File: src/rtl/charge_accum_ctrl.sv
// charge_accum_ctrl: read-modify-write client for a 16x256 charge RAM.
// Accumulates signed deltas into addressed entries with saturation, fires and
// zeroes an entry when it reaches the threshold, and sweeps the whole RAM to
// zero after reset and on request.
module charge_accum_ctrl #(
  parameter int DATA_W = 16,
  parameter int ADDR_W = 8,
  parameter int DEPTH  = 256
) (
  input  logic                     clk,
  input  logic                     reset,
  input  logic                     in_valid,
  output logic                     in_ready,
  input  logic [ADDR_W-1:0]        in_addr,
  input  logic signed [DATA_W-1:0] in_delta,
  input  logic signed [DATA_W-1:0] threshold,
  input  logic                     clear_req,
  output logic                     busy,
  output logic                     clear_done,
  output logic                     fire_valid,
  output logic [ADDR_W-1:0]        fire_addr,
  output logic                     ram_rd_en,
  output logic [ADDR_W-1:0]        ram_rd_addr,
  input  logic signed [DATA_W-1:0] ram_rd_data,
  output logic                     ram_wr_en,
  output logic [ADDR_W-1:0]        ram_wr_addr,
  output logic signed [DATA_W-1:0] ram_wr_data
);

  typedef enum logic [1:0] {
    S_INIT  = 2'd0,
    S_CLEAR = 2'd1,
    S_RUN   = 2'd2,
    S_DRAIN = 2'd3
  } state_t;

  localparam logic signed [DATA_W-1:0] SAT_MAX = {1'b0, {(DATA_W-1){1'b1}}};
  localparam logic signed [DATA_W-1:0] SAT_MIN = {1'b1, {(DATA_W-1){1'b0}}};

  // Add two DATA_W values in DATA_W+1 bits and clamp to the DATA_W range.
  function automatic logic signed [DATA_W-1:0] sat_add(
    input logic signed [DATA_W-1:0] a,
    input logic signed [DATA_W-1:0] b
  );
    logic signed [DATA_W:0] s;
    s = {a[DATA_W-1], a} + {b[DATA_W-1], b};
    if (s[DATA_W] != s[DATA_W-1]) begin
      sat_add = s[DATA_W] ? SAT_MIN : SAT_MAX;
    end else begin
      sat_add = s[DATA_W-1:0];
    end
  endfunction

  state_t                     r_state;
  state_t                     w_state_nxt;
  logic [ADDR_W-1:0]          r_clr_cnt;
  logic                       w_clr_last;
  logic                       w_accept;

  logic                       r_vld_p1;
  logic [ADDR_W-1:0]          r_addr_p1;
  logic signed [DATA_W-1:0]   r_delta_p1;

  logic                       r_wb_vld_p2;
  logic [ADDR_W-1:0]          r_wb_addr_p2;
  logic signed [DATA_W-1:0]   r_wb_data_p2;

  logic signed [DATA_W-1:0]   w_operand_p1;
  logic signed [DATA_W-1:0]   w_sum_p1;
  logic                       w_fire_p1;
  logic signed [DATA_W-1:0]   w_wdata_p1;

  assign w_clr_last  = (r_clr_cnt == ADDR_W'(DEPTH - 1));
  assign w_accept    = in_valid && in_ready;

  // ---- stage 0: accept request and launch the RAM read ----
  assign ram_rd_en   = w_accept;
  assign ram_rd_addr = in_addr;

  // ---- stage 1: forward / accumulate / threshold ----
  // The RAM returns the pre-write value when the previous request wrote the
  // same entry in the same cycle, so the last written value is forwarded.
  assign w_operand_p1 = (r_wb_vld_p2 && (r_wb_addr_p2 == r_addr_p1)) ? r_wb_data_p2
                                                                     : ram_rd_data;
  assign w_sum_p1     = sat_add(w_operand_p1, r_delta_p1);
  assign w_fire_p1    = r_vld_p1 && (w_sum_p1 >= threshold);
  assign w_wdata_p1   = w_fire_p1 ? '0 : w_sum_p1;

  // FSM state register.
  always_ff @(posedge clk or negedge reset) begin
    if (!reset) begin
      r_state <= S_INIT;
    end else begin
      r_state <= w_state_nxt;
    end
  end

  // FSM next-state logic; a clear_req outside RUN is dropped.
  always_comb begin
    w_state_nxt = r_state;
    case (r_state)
      S_INIT:  w_state_nxt = S_CLEAR;
      S_CLEAR: if (w_clr_last) w_state_nxt = S_RUN;
      S_RUN:   if (clear_req) w_state_nxt = S_DRAIN;
      S_DRAIN: if (!r_vld_p1) w_state_nxt = S_CLEAR;
      default: w_state_nxt = S_INIT;
    endcase
  end

  // FSM outputs: the sweep counter owns the write port in CLEAR, stage 1 otherwise.
  always_comb begin
    in_ready    = 1'b0;
    busy        = 1'b1;
    ram_wr_en   = 1'b0;
    ram_wr_addr = r_addr_p1;
    ram_wr_data = w_wdata_p1;
    case (r_state)
      S_CLEAR: begin
        ram_wr_en   = 1'b1;
        ram_wr_addr = r_clr_cnt;
        ram_wr_data = '0;
      end
      S_RUN: begin
        in_ready  = !clear_req;
        busy      = 1'b0;
        ram_wr_en = r_vld_p1;
      end
      S_DRAIN: begin
        ram_wr_en = r_vld_p1;
      end
      default: begin
        ram_wr_en = 1'b0;
      end
    endcase
  end

  // Clear sweep counter and the completion pulse after its last write.
  always_ff @(posedge clk or negedge reset) begin
    if (!reset) begin
      r_clr_cnt  <= '0;
      clear_done <= 1'b0;
    end else begin
      clear_done <= (r_state == S_CLEAR) && w_clr_last;
      if (r_state == S_CLEAR) begin
        r_clr_cnt <= w_clr_last ? '0 : r_clr_cnt + ADDR_W'(1);
      end
    end
  end

  // Pipeline valids and the registered fire event.
  always_ff @(posedge clk or negedge reset) begin
    if (!reset) begin
      r_vld_p1    <= 1'b0;
      r_wb_vld_p2 <= 1'b0;
      fire_valid  <= 1'b0;
      fire_addr   <= '0;
    end else begin
      r_vld_p1    <= w_accept;
      r_wb_vld_p2 <= r_vld_p1;
      fire_valid  <= w_fire_p1;
      if (w_fire_p1) begin
        fire_addr <= r_addr_p1;
      end
    end
  end

  // Pipeline data registers; qualified by the valids, so left unreset.
  always_ff @(posedge clk) begin
    if (w_accept) begin
      r_addr_p1  <= in_addr;
      r_delta_p1 <= in_delta;
    end
    // ---- stage 2: write-back copy for forwarding ----
    if (r_vld_p1) begin
      r_wb_addr_p2 <= r_addr_p1;
      r_wb_data_p2 <= w_wdata_p1;
    end
  end

endmodule

File: config.mk
export PLATFORM = asap7
export DESIGN_NAME = charge_accum_ctrl
export DESIGN_NICKNAME = d
export VERILOG_FILES = /design/src/rtl/charge_accum_ctrl.sv
export SDC_FILE = /design/constraint.sdc
export NUM_CORES = 1
export LEC_CHECK = 0
export ABC_AREA = 1
export CELL_PAD_IN_SITES_DETAIL_PLACEMENT = 0
export CELL_PAD_IN_SITES_GLOBAL_PLACEMENT = 1
export CORE_MARGIN = 1
export CORE_UTILIZATION = 45
export CORNER = TC
export CTS_CLUSTER_DIAMETER = 50
export DETAILED_ROUTE_END_ITERATION = 6
export DONT_BUFFER_PORTS = 1
export PLACE_DENSITY_LB_ADDON = 0.1
export SLEW_MARGIN = 20
export SYNTH_ARGS = -nofsm -noshare
export SYNTH_HDL_FRONTEND = slang
export SYNTH_SLANG_ARGS = --single-unit
File: constraint.sdc
# times in ps, capacitances in fF
create_clock -name clk -period 1110 [get_ports clk]
set_input_delay 166.5 -clock clk [delete_from_list [all_inputs] [get_ports clk]]
set_output_delay 166.5 -clock clk [all_outputs]
set_load 10 [all_outputs]
* Word level (Yosys, flattened, before mapping) *
Cells that the tools add are included.

operators by class
  $mul = 0
  shift operators = 0
  muxes and demuxes = 14
  equality and inequality tests = 9
  reductions and logical operators = 8
  div/mod/pow operators = 0
  bitwise operators = 0
  $add $sub $neg = 2
  order comparisons = 1

operator list
  kind                 number
  $mux 16              5
  $add 16x16->17       1
  $ge 16x16->1         1
  $mux 8               2
  $add 8x1->8 const B  1
  $eq 8x8->1           1
  $eq 8x8->1 const B   1
  $pmux 2 s4           1
  $mux 2               3
  $ne 2x2->1 const B   3
  $eq 2x2->1 const B   2
  $logic_and 1x1->1    4
  $reduce_and 3->1     1
  $eq 2x1->1 const B   1
  $logic_not 2->1      1
  $mux 1               2
  $pmux 1 s2           1
  $reduce_or 2->1      1
  $logic_not 1->1      1
  $ne 1x1->1           1

word-level totals
  memory bits (read-only) = 0
  bits in writable memories = 0
  register bits after elaboration = 70
  word-level logic and storage cells = 45
  memories kept = 0
  input bits = 60
  output and inout bits = 46
  latch bits = 0

* Logic depth before layout (Yosys ltp) *
Gate-level depths: netlist of run 1.

  word-level depth = 10
  mapped depth = 39
  mapped depth without buffers = 36

* Worst setup path after synthesis of run 1 *
No wires, ideal clock.

  kind = register to output
  start = reg r_addr_p1[5]
  end = out ram_wr_data[11]
  data arrival time = 967.7 ps
  stages on the path, launching flop included = 40
  buffers on the path = 3
  required time = 943.5 ps
  setup slack = -24.2 ps
  path through = DFFHQNx1 BUFx3 XOR2x1 NOR2x1 NAND2x2 INVx4 NAND2x2 BUFx6f NAND2x2 AOI21x1 NOR2x1 NAND2x1 INVx1 NAND2x1 OAI21x1 AOI21x1 OAI21x1 INVx1 (+4 left out) INVx1 OA21x2 OA21x2 AOI21x1 NOR2x1 AOI21x1 NAND2x1 NAND2x1 NOR2x1 AOI21x1 AOI21x1 OAI21x1 NAND2x1 OAI21x1 OAI21x1 BUFx6f NAND2x2 NOR2x1

between the ends
  longest elaborated chain between the ends = 10
  elaborated cells between the ends (all ways) = 11

ends and longest elaborated chain
  what                                   RTL line  source
  from (decl)                            61        logic [ADDR_W-1:0] r_addr_p1;
  from (signal assigned)                 170       r_addr_p1 <= in_addr;
  $eq 8x8->1 (*)                         83        assign w_operand_p1 = (r_wb_vld_p2 && (r_wb_addr_p2 == r_addr_p1)) ? r_wb_data_p2
  $logic_and 1x1->1 (*)                  83
  $mux 16 (*)                            83
  $add 16x16->17 (*)                     46        s = {a[DATA_W-1], a} + {b[DATA_W-1], b};
  $mux 16 or $ne 1x1->1 (tied branches)  48, 47
  $mux 16 (*)                            47        if (s[DATA_W] != s[DATA_W-1]) begin
  $ge 16x16->1                           86        assign w_fire_p1 = r_vld_p1 && (w_sum_p1 >= threshold);
  $logic_and 1x1->1                      86
  $mux 16 (*)                            87        assign w_wdata_p1 = w_fire_p1 ? '0 : w_sum_p1;
  $mux 16 (*)                            117       case (r_state)
  to (decl)                              27        output logic signed [DATA_W-1:0] ram_wr_data

Every way passes the cells marked *; elsewhere a longest branch is shown, timed or not.

* Final worst setup path of run 1 *
  start = reg r_addr_p1[0]
  end = out ram_wr_data[12]

Same word-level chain as after synthesis.

==> results.toml, run 1 <==
[run_status]
status = "completed"

[timing]
finalHoldViolations = 0
maxSlewViolCount = 0
post-route-period-util = 0.980
rsz0062_at_grt = "true"
period_needed_ps = 1088
tightest_slew_ps = 166
skew_ps = 4.56
fin_ws_ps = 22.2
setup_viol_count_final = 0
relSlewSlack = 0.481
max_clock_freq_mhz = 919

[worst_setup_path]
cp.required_ps = 944
worst-r2r-cell-count = 38
critPathTopFamily = "compound AO/OA/AOI/OAI gates"
cp.depth = 38
cp_common_cell = "AOI21x1"
crit_path_top_delay_cell = "FAx1"
r2r-start = "r_addr_p1[0]"
ff2ff_setup_slack_ps = 244
critPathLaunchType = "register"
startpoint = "r_addr_p1[0]"
r2r-end = "fire_addr[7]"
critPathKind = "reg -> out"
max_stage_delay_ps = 65
cp-end-kind = "primary output"
crit_fanout = 9
crit_buf_inv = 6
endpoint = "ram_wr_data[12]"
crit_arrival_ps = 921

[yosys]
yosysTopAreaCell = "DFFHQNx1"
yosysWarnings = 1
ys_seq_area_frac = 0.285
syn_area_um2 = 78.4
yosys-top-cells-area = "DFFHQNx1, DFFASRHQNx1, AOI21x1, NOR2x1, NAND2x1"
synth_cells = 674
yosys_most_used_dff = "DFFHQNx1"
postSynth.asyncResetShare = 0.314
avgSynthCellArea_um2 = 0.116
synthDistinctLibCells = 33
synth-seq-cells = 70
yosysMostFrequentCell = "INVx1"
yosysTopAreaCellShare = 0.179
synth_commonest_cells = "INVx1, NOR2x1, NAND2x1"

[pwr]
p_clk_frac = 0.274
p_leak_nw = 83.1
comb_power_share = 0.369
total_power_mw = 0.202
swShare = 0.382
power_density_nw_per_um2 = 2210
seqPwrFrac = 0.358
switching_power_mw = 0.0772
intPower_mw = 0.125
vdd.ir_drop.worst_v = 0.000625

[place]
detailedPlace.worstSlack_ps = 30.1
numPortBuffers = 0
hpwlAfterDp_um = 1390
globalplace.congestion = 0.584

[flow_run]
drv_cap = 0

[finish]
nets = 825
fillers = 930
diodes = 0
seq_area_um2 = 22.3
area.growth.synth_to_final_pct = 16.7
fin_util = 0.538
multi_input_area_um2 = 49.2
drive_gt1_frac = 0.275

[clock_network]
cts_max_path_buffers = 2
cts-root-buf = "BUFx4"
cts_made_buffers = 9
path_clk_slew_ps = 25
insertion_delay_ps = 66
htreeDepth = 3
cts_num_sinks = 70
cts_tree = "built"

[routing]
drc = 0
initialDrtViolationCount = 106
drt_wl_total_um = 1810
wl_m4_um = 179
vias = 5659
wl_m3_um = 896
vias_per_cell = 6.55
wl_per_cell_um = 2.09
drt-pass1-iter-count = 3
wl_m2_um = 630
ant_nets = 0

[global_route]
grtUsageTotal = 0.0972
overflow = 0
grt_first_pass_wirelength_um = 2760
grt_pass1_vias = 5398
grt_max_degree = 28

[floorplan]
die_w_um = 15.2
rows = 48
coreArea_um2 = 170
dieArea_um2 = 231
start_util = 0.461
die_y_um = 15.2
io_pins = 106

[worst_hold_path]
whs_path_depth = 2
holdCritPathClass = "reg -> reg"
## power by group through the flow
| stage | clock, mW | combinational (mW) | sequential, mW |
|---|---|---|---|
| finish | 0.0553 | 0.0745 | 0.0724 |
| floorplan | 0 | 0.0620 | 0.0743 |
| global route | 0.0584 | 0.0783 | 0.0726 |
| global placement | 0 | 0.0655 | 0.0750 |
| CTS | 0.0561 | 0.0691 | 0.0724 |
| detailed placement | 0 | 0.0658 | 0.0750 |
## through the flow
stage	area [um^2]	hold slack [ps]	TNS (ps)	cells
global route	91.5	66.7	-223	864
global placement	83.4	57.2	0	793
finish	91.5	66.2	0	864
floorplan	79.3	55.9	0	695
CTS	88.3	65.8	0	834
detailed placement	83.4	58.4	0	793
## cell usage in the layout (no fill, tap or decap), types with 37 or more instances in the layout
cell type / netlist / final
NOR2x1: 83 / 81
BUFx3: 7 / 65
AOI21x1: 69 / 69
OAI21x1: 50 / 50
AND2x2: 39 / 37
INVx1: 104 / 102
NAND2x1: 74 / 66
AO21x1: 55 / 55
DFFHQNx1: 48 / 48
## worst min-delay path, stage by stage, from the launching register on
cell and delay (ps):
DFFHQNx1 53, AND2x2 22, AOI21x1 7
## cell families after synthesis
| kind of cell | after synthesis | synth area share |
|---|---|---|
| xor+xnor | 20 | 0.0417 |
| fa+ha+maj | 4 | 0.00856 |
| compound gates | 184 | 0.252 |
| flops | 70 | 0.285 |
| buf+inv | 139 | 0.0956 |
| other cells | 1 | 0.000558 |
| simple gates | 256 | 0.316 |
## timing repair
item                       CTS  global route
resized for setup           15             9
setup buffers               24            30
setup endpoints to repair   16            16
gates cloned                 1             0
pin swaps                   13            26
hold buffers                 0             0
## layer usage
metal | share of wire | vias up | track usage
M7 | 0 | - | 0
M6 | 0 | 0 | 0
M5 | 0.055 | 0 | 0.0350
M4 | 0.099 | 86 | 0.0416
M3 | 0.50 | 281 | 0.202
M2 | 0.35 | 3034 | 0.194
M1 | - | 2258 | -
## final cells by class
cell class	count	area share
clock buffers	11	0.0145
multi-input cells	464	0.538
well taps	96	0.0306
inverters	106	0.0516
tie cells	22	0.0105
flip-flops and latches	70	0.244
repair buffers	90	0.105
clock inverters	5	0.00542
## state kept, by name (all words and copies together), names as in the netlist
signal        flops
r_delta_p1       16
r_wb_data_p2     16
fire_addr         8
r_addr_p1         8
r_clr_cnt         8
r_wb_addr_p2      8
r_state           2
clear_done        1
fire_valid        1
r_vld_p1          1
r_wb_vld_p2       1
## how the worst min path moves through the flow
stage,start,to,slack [ps]
2_1_floorplan,r_addr_p1[0],fire_addr[0],56
3_3_place_gp,r_addr_p1[0],fire_addr[0],57
3_5_place_dp,r_addr_p1[0],fire_addr[0],58
4_1_cts,r_wb_data_p2[14],r_wb_data_p2[14],66
5_1_grt,r_wb_data_p2[14],r_wb_data_p2[14],67
6_report,r_wb_data_p2[14],r_wb_data_p2[14],66
No activity file was read; power rests on OpenSTA's default activity.
==> inputs of run 2 (changes only) <==
--- a/config.mk
+++ b/config.mk
@@ -5,7 +5,6 @@
 export SDC_FILE = /design/constraint.sdc
 export NUM_CORES = 1
 export LEC_CHECK = 0
-export ABC_AREA = 1
 export CELL_PAD_IN_SITES_DETAIL_PLACEMENT = 0
 export CELL_PAD_IN_SITES_GLOBAL_PLACEMENT = 1
 export CORE_MARGIN = 1
==> run 2 against run 1 <==
Net effect:
- the run now ends with negative setup slack unresolved
- sequential cell count unchanged
- clock power down 0.9%
- combinational power up 11%
- wire length grew 5.4%
- power is 4.5% higher
- critical path depth is 8 lower
- critical path type unchanged
- die area fell by 0.13%
- maximum frequency is 7.3% lower
- clock skew is 0.80 ps higher
- final cell count shrank 9.1%
- sequential share of layout area up 0.20 points
- non-clock buffer count grew 3
==> results.toml, run 2 <==
[run_status]
status = "complete, but fails checks"
violations = "negative setup slack"

[clock_network]
insertion_delay_ps = 67
cts-root-buf = "BUFx4"
cts_num_sinks = 70
cts_made_buffers = 9
path_clk_slew_ps = 24
htreeDepth = 3
cts_max_path_buffers = 2
ctsHoldBuffers = 0
cts_tree = "built"

[floorplan]
die_y_um = 15.2
start_util = 0.460
io_pins = 106
die_w_um = 15.2
coreArea_um2 = 170
dieArea_um2 = 231
rows = 48

[yosys]
avgSynthCellArea_um2 = 0.129
yosys_most_used_dff = "DFFHQNx1"
yosysMostFrequentCell = "NOR2x1"
yosysWarnings = 1
synth_cells = 605
yosysTopAreaCellShare = 0.179
synthDistinctLibCells = 43
yosysTopAreaCell = "DFFHQNx1"
synth_commonest_cells = "NOR2x1, AO21x1, DFFHQNx1"
yosys-top-cells-area = "DFFHQNx1, DFFASRHQNx1, NOR2x1, AO21x1, AOI21x1"
postSynth.asyncResetShare = 0.314
ys_seq_area_frac = 0.285
syn_area_um2 = 78.3
synth-seq-cells = 70

[place]
hpwlAfterDp_um = 1510
numPortBuffers = 0
dp.cells = 754
dpl_cell_area_um2 = 86.8
globalplace.congestion = 0.582

[pwr]
intPower_mw = 0.134
swShare = 0.366
seqPwrFrac = 0.349
vdd.ir_drop.worst_v = 0.000809
p_clk_frac = 0.259
comb_power_share = 0.392
p_leak_nw = 79.8
power_density_nw_per_um2 = 2330
switching_power_mw = 0.0772

[global_route]
grt_pass1_vias = 5371
grtUsageTotal = 0.101
grt_max_degree = 50
grt_first_pass_wirelength_um = 2860
overflow = 0

[finish]
layoutNonFillerInstCount = 785
diodes = 0
largestRegisters = "r_delta_p1: 16 flops, r_wb_data_p2: 16 flops"
area.growth.synth_to_final_pct = 15.9
fillers = 935
nets = 746
layout_commonest_cell = "BUFx3"
drive_gt1_frac = 0.405
final_cell_area_um2 = 90.7
layout_common_cells = "BUFx3, AO21x1, DFFHQNx1, INVx1, NOR2x1"

[routing]
initialDrtViolationCount = 137
drt_wl_total_um = 1900
drc = 0
wl_per_cell_um = 2.42
drt-pass1-iter-count = 3
vias = 5917
ant_nets = 0
vias_per_cell = 7.54

[worst_setup_path]
endpoint = "ram_wr_data[3]"
r2r-end = "r_wb_data_p2[9]"
crit_arrival_ps = 1007
crit_buf_inv = 3
critPathLaunchType = "register"
cp-end-kind = "primary output"
worst-r2r-cell-count = 32
r2r-start = "r_wb_addr_p2[2]"
cp.required_ps = 944
cp.depth = 30
critPathTopFamily = "simple AND/OR/NAND/NOR gates"
max_stage_delay_ps = 61
startpoint = "r_wb_addr_p2[2]"
crit_fanout = 8
ff2ff_setup_slack_ps = 121
crit_path_top_delay_cell = "DFFHQNx1"
critPathKind = "reg -> out"

[timing]
setup_viol_count_final = 16
setup_tns_ps = -952
period_needed_ps = 1174
relSlewSlack = 0.506
skew_ps = 5.36
finalHoldViolations = 0
post-route-period-util = 1.06
tightest_slew_ps = 158
maxSlewViolCount = 0
fin_ws_ps = -63.8
max_clock_freq_mhz = 852
rsz0062_at_grt = "true"

[worst_hold_path]
holdCritPathClass = "reg -> reg"

[flow_run]
drv_cap = 0
==> run 2: stage by stage <==
| stage | utilization | hold WS, ps | power, mW | setup WS (ps) |
|---|---|---|---|---|
| 6_report | 0.534 | 51.6 | 0.211 | -63.8 |
| 5_1_grt | 0.534 | 53.2 | 0.218 | -95.9 |
| 4_1_cts | 0.532 | 51.0 | 0.212 | -62.6 |
| 3_5_place_dp | 0.511 | 51.4 | 0.156 | -9.20 |
| 3_3_place_gp | 0.511 | 51.4 | 0.155 | -0.581 |
| 2_1_floorplan | - | 49.6 | 0.143 | -36.7 |
==> run 2: layout make-up <==
| cell class | instances | area [um^2] | area share |
|---|---|---|---|
| Tie cell | 22 | 0.962 | 0.0106 |
| Multi-Input combinational cell | 443 | 51.2 | 0.564 |
| Inverter | 45 | 2.00 | 0.0220 |
| Clock inverter | 5 | 0.671 | 0.00739 |
| Sequential cell | 70 | 22.3 | 0.246 |
| Clock buffer | 11 | 1.33 | 0.0146 |
| Timing Repair Buffer | 93 | 9.45 | 0.104 |
| Tap cell | 96 | 2.80 | 0.0309 |
==> run 2: what timing repair did <==
item                                    CTS  global route
hold endpoints to repair                  0             0
pin swaps                                13             2
setup buffers                            12             2
cloned                                    1             0
resized for setup                        11             0
endpoints found under the setup margin   16            16
==> run 2: worst min path at each step <==
stage / end / startpoint / slack [ps] / cells after the start
finish: r_wb_data_p2[10] / r_wb_data_p2[10] / 52 / 1
global route: r_wb_data_p2[10] / r_wb_data_p2[10] / 53 / 1
CTS: r_wb_data_p2[10] / r_wb_data_p2[10] / 51 / 1
detailed placement: r_wb_data_p2[10] / r_wb_data_p2[10] / 51 / 1
global placement: r_wb_data_p2[10] / r_wb_data_p2[10] / 51 / 1
floorplan: r_wb_data_p2[10] / r_wb_data_p2[10] / 50 / 1
==> run 2: power groups by stage <==
stage               Combinational, mW  Sequential, mW  Clock, mW
floorplan                      0.0680          0.0754          0
global placement               0.0789          0.0763          0
detailed placement             0.0793          0.0763          0
CTS                            0.0826          0.0738     0.0559
global route                   0.0861          0.0740     0.0582
finish                         0.0828          0.0738     0.0548
==> run 2: routing by layer <==
layer | up-vias | wire, um | track usage
M4 | 71 | 223 | 0.0416
M1 | 2236 | - | -
M3 | 360 | 828 | 0.181
M6 | 0 | 0 | 0
M2 | 3250 | 790 | 0.246
M7 | - | 0 | 0
M5 | 0 | 61 | 0.0255
==> run 2: cells by family (layout without fill, tap and decap cells) <==
kind of cell | count (synthesis) | in the layout | synth area share
xor gates and xnor gates | 35 | 35 | 0.0717
AOI/OAI and AO/OA | 178 | 178 | 0.278
DFF | 70 | 70 | 0.285
adders and majority gates | 18 | 18 | 0.0320
other | 1 | 22 | 0.000559
and+or+nand+nor | 212 | 212 | 0.256
buffers and inverters | 91 | 154 | 0.0760
==> inputs of run 3 (changes only) <==
--- a/config.mk
+++ b/config.mk
@@ -13,7 +13,7 @@
 export CTS_CLUSTER_DIAMETER = 50
 export DETAILED_ROUTE_END_ITERATION = 6
 export DONT_BUFFER_PORTS = 1
-export PLACE_DENSITY_LB_ADDON = 0.1
+export PLACE_DENSITY = 0.78
 export SLEW_MARGIN = 20
 export SYNTH_ARGS = -nofsm -noshare
 export SYNTH_HDL_FRONTEND = slang
==> run 3 against run 2 <==
Net effect:
- the flow still finishes with violations (negative setup slack)
- sequential share of layout area up 0.17 points
- wire length down 0.63%
- maximum frequency down 1.2%
- clock skew down 0.54 ps
- core utilization down 0.37 points
- highest routed layer unchanged
==> results.toml, run 3 (synthesis results as in run 2) <==
[run_status]
status = "complete, but fails checks"
violations = "negative setup slack"

[finish]
nets = 743
layout_commonest_cell = "BUFx3"
seq_area_um2 = 22.3
multi_input_area_um2 = 51.0
fin_util = 0.530
area.growth.synth_to_final_pct = 15.1
drive_gt1_frac = 0.399
largestRegisters = "r_delta_p1: 16 flops, r_wb_data_p2: 16 flops"
layoutNonFillerInstCount = 782
diodes = 0
fillers = 937
layout_common_cells = "BUFx3, AO21x1, DFFHQNx1, INVx1, NOR2x1"

[global_route]
grtUsageTotal = 0.101
use_m3 = 0.199
grtUsagem4 = 0.0492
grt_pass1_vias = 5591
grt_busiest_layer = "M2"
grt_max_degree = 50
grt_first_pass_wirelength_um = 2880
grt_util_m2 = 0.208
overflow = 0

[clock_network]
insertion_delay_ps = 66
htreeDepth = 3
path_clk_slew_ps = 26
cts_made_buffers = 9
cts_max_path_buffers = 2
cts_num_sinks = 70
ctsHoldBuffers = 0
cts_tree = "built"
cts-root-buf = "BUFx4"

[routing]
vias = 5946
vias_per_cell = 7.60
drt-pass1-iter-count = 4
wl_per_cell_um = 2.42
drt_wl_total_um = 1890
ant_nets = 0
initialDrtViolationCount = 122
drc = 0

[worst_setup_path]
crit_path_top_delay_cell = "DFFHQNx1"
worst-r2r-cell-count = 32
critPathLaunchType = "register"
max_stage_delay_ps = 61
critPathKind = "reg -> out"
cp-end-kind = "primary output"
crit_arrival_ps = 1022
cp.required_ps = 944
crit_fanout = 6

[floorplan]
dieArea_um2 = 231
start_util = 0.460
rows = 48
io_pins = 106
die_w_um = 15.2
coreArea_um2 = 170
die_y_um = 15.2

[pwr]
comb_power_share = 0.384
p_clk_frac = 0.269
vdd.ir_drop.worst_v = 0.000788
total_power_mw = 0.213
intPower_mw = 0.135
switching_power_mw = 0.0777
p_leak_nw = 78.5
swShare = 0.365
power_density_nw_per_um2 = 2360
seqPwrFrac = 0.347

[timing]
relSlewSlack = 0.509
skew_ps = 4.81
period_needed_ps = 1189
setup_tns_ps = -1186
finalHoldViolations = 0
setup_viol_count_final = 16
max_clock_freq_mhz = 841
maxSlewViolCount = 0
rsz0062_at_grt = "true"
post-route-period-util = 1.07
tightest_slew_ps = 157
fin_ws_ps = -78.6

[place]
globalplace.congestion = 0.625
detailedPlace.worstSlack_ps = -22.1
hpwlAfterDp_um = 1510
dp.cells = 753
numPortBuffers = 0

[worst_hold_path]
holdCritPathClass = "reg -> reg"
whs_path_depth = 1

[flow_run]
drv_cap = 0
-- run 3: worst paths after layout --
check	from	to	slack (ps)
worst max register to register	r_addr_p1[2]	fire_addr[2]	96
min in group asynchronous	reset	r_clr_cnt[1]	73
worst max-delay path	r_addr_p1[2]	ram_wr_data[3]	-79
max in group asynchronous	reset	r_state[0]	1020
worst min-delay path	r_wb_data_p2[15]	r_wb_data_p2[15]	52
worst min register to register	r_wb_data_p2[15]	r_wb_data_p2[15]	52
-- run 3: power groups by stage --
stage               logic, mW  registers [mW]  clock network [mW]
floorplan              0.0680          0.0754                   0
global placement       0.0787          0.0764                   0
detailed placement     0.0794          0.0764                   0
CTS                    0.0808          0.0739              0.0573
global route           0.0847          0.0741              0.0599
finish                 0.0817          0.0739              0.0572
-- run 3: layout make-up --
cell class                 instances  area share
timing repair buffer              90      0.0997
clock buffer                      10      0.0150
multi-input combinational        443       0.566
clock inverter                     6     0.00793
tie                               22      0.0107
inverter                          45      0.0222
tap                               96      0.0311
sequential                        70       0.248
-- run 3: critical path, delay by kind of cell, from the launching register on --
| kind | cells | cell delay [ps] |
|---|---|---|
| AO/OA/AOI/OAI | 9 | 241 |
| AND/OR/NAND/NOR | 13 | 388 |
| flip-flops | 1 | 61 |
| adder cells (fa/ha/maj) | 4 | 126 |
| buffers and inverters | 4 | 103 |
| XOR/XNOR | 1 | 27 |
-- run 3: timing repair --
| action | CTS | global route |
|---|---|---|
| cloned | 1 | 0 |
| setup endpoints to repair | 16 | 16 |
| setup buffers | 9 | 3 |
| pin swaps | 14 | 0 |
| resized for setup | 4 | 0 |
-- run 3: per-stage QoR --
stage / area, um^2 / hold WS, ps
floorplan: 80.3 / 49.6
global placement: 86.8 / 51.5
detailed placement: 86.8 / 52.3
CTS: 89.8 / 52.0
global route: 90.1 / 53.3
finish: 90.1 / 52.4
-- run 3: metal layers --
metal / wire length, um / up-vias / share of wire
M1: - / 2231 / -
M2: 655 / 3217 / 0.35
M3: 903 / 415 / 0.48
M4: 242 / 83 / 0.13
M5: 89 / 0 / 0.047
M6: 0 / 0 / 0
M7: 0 / - / 0
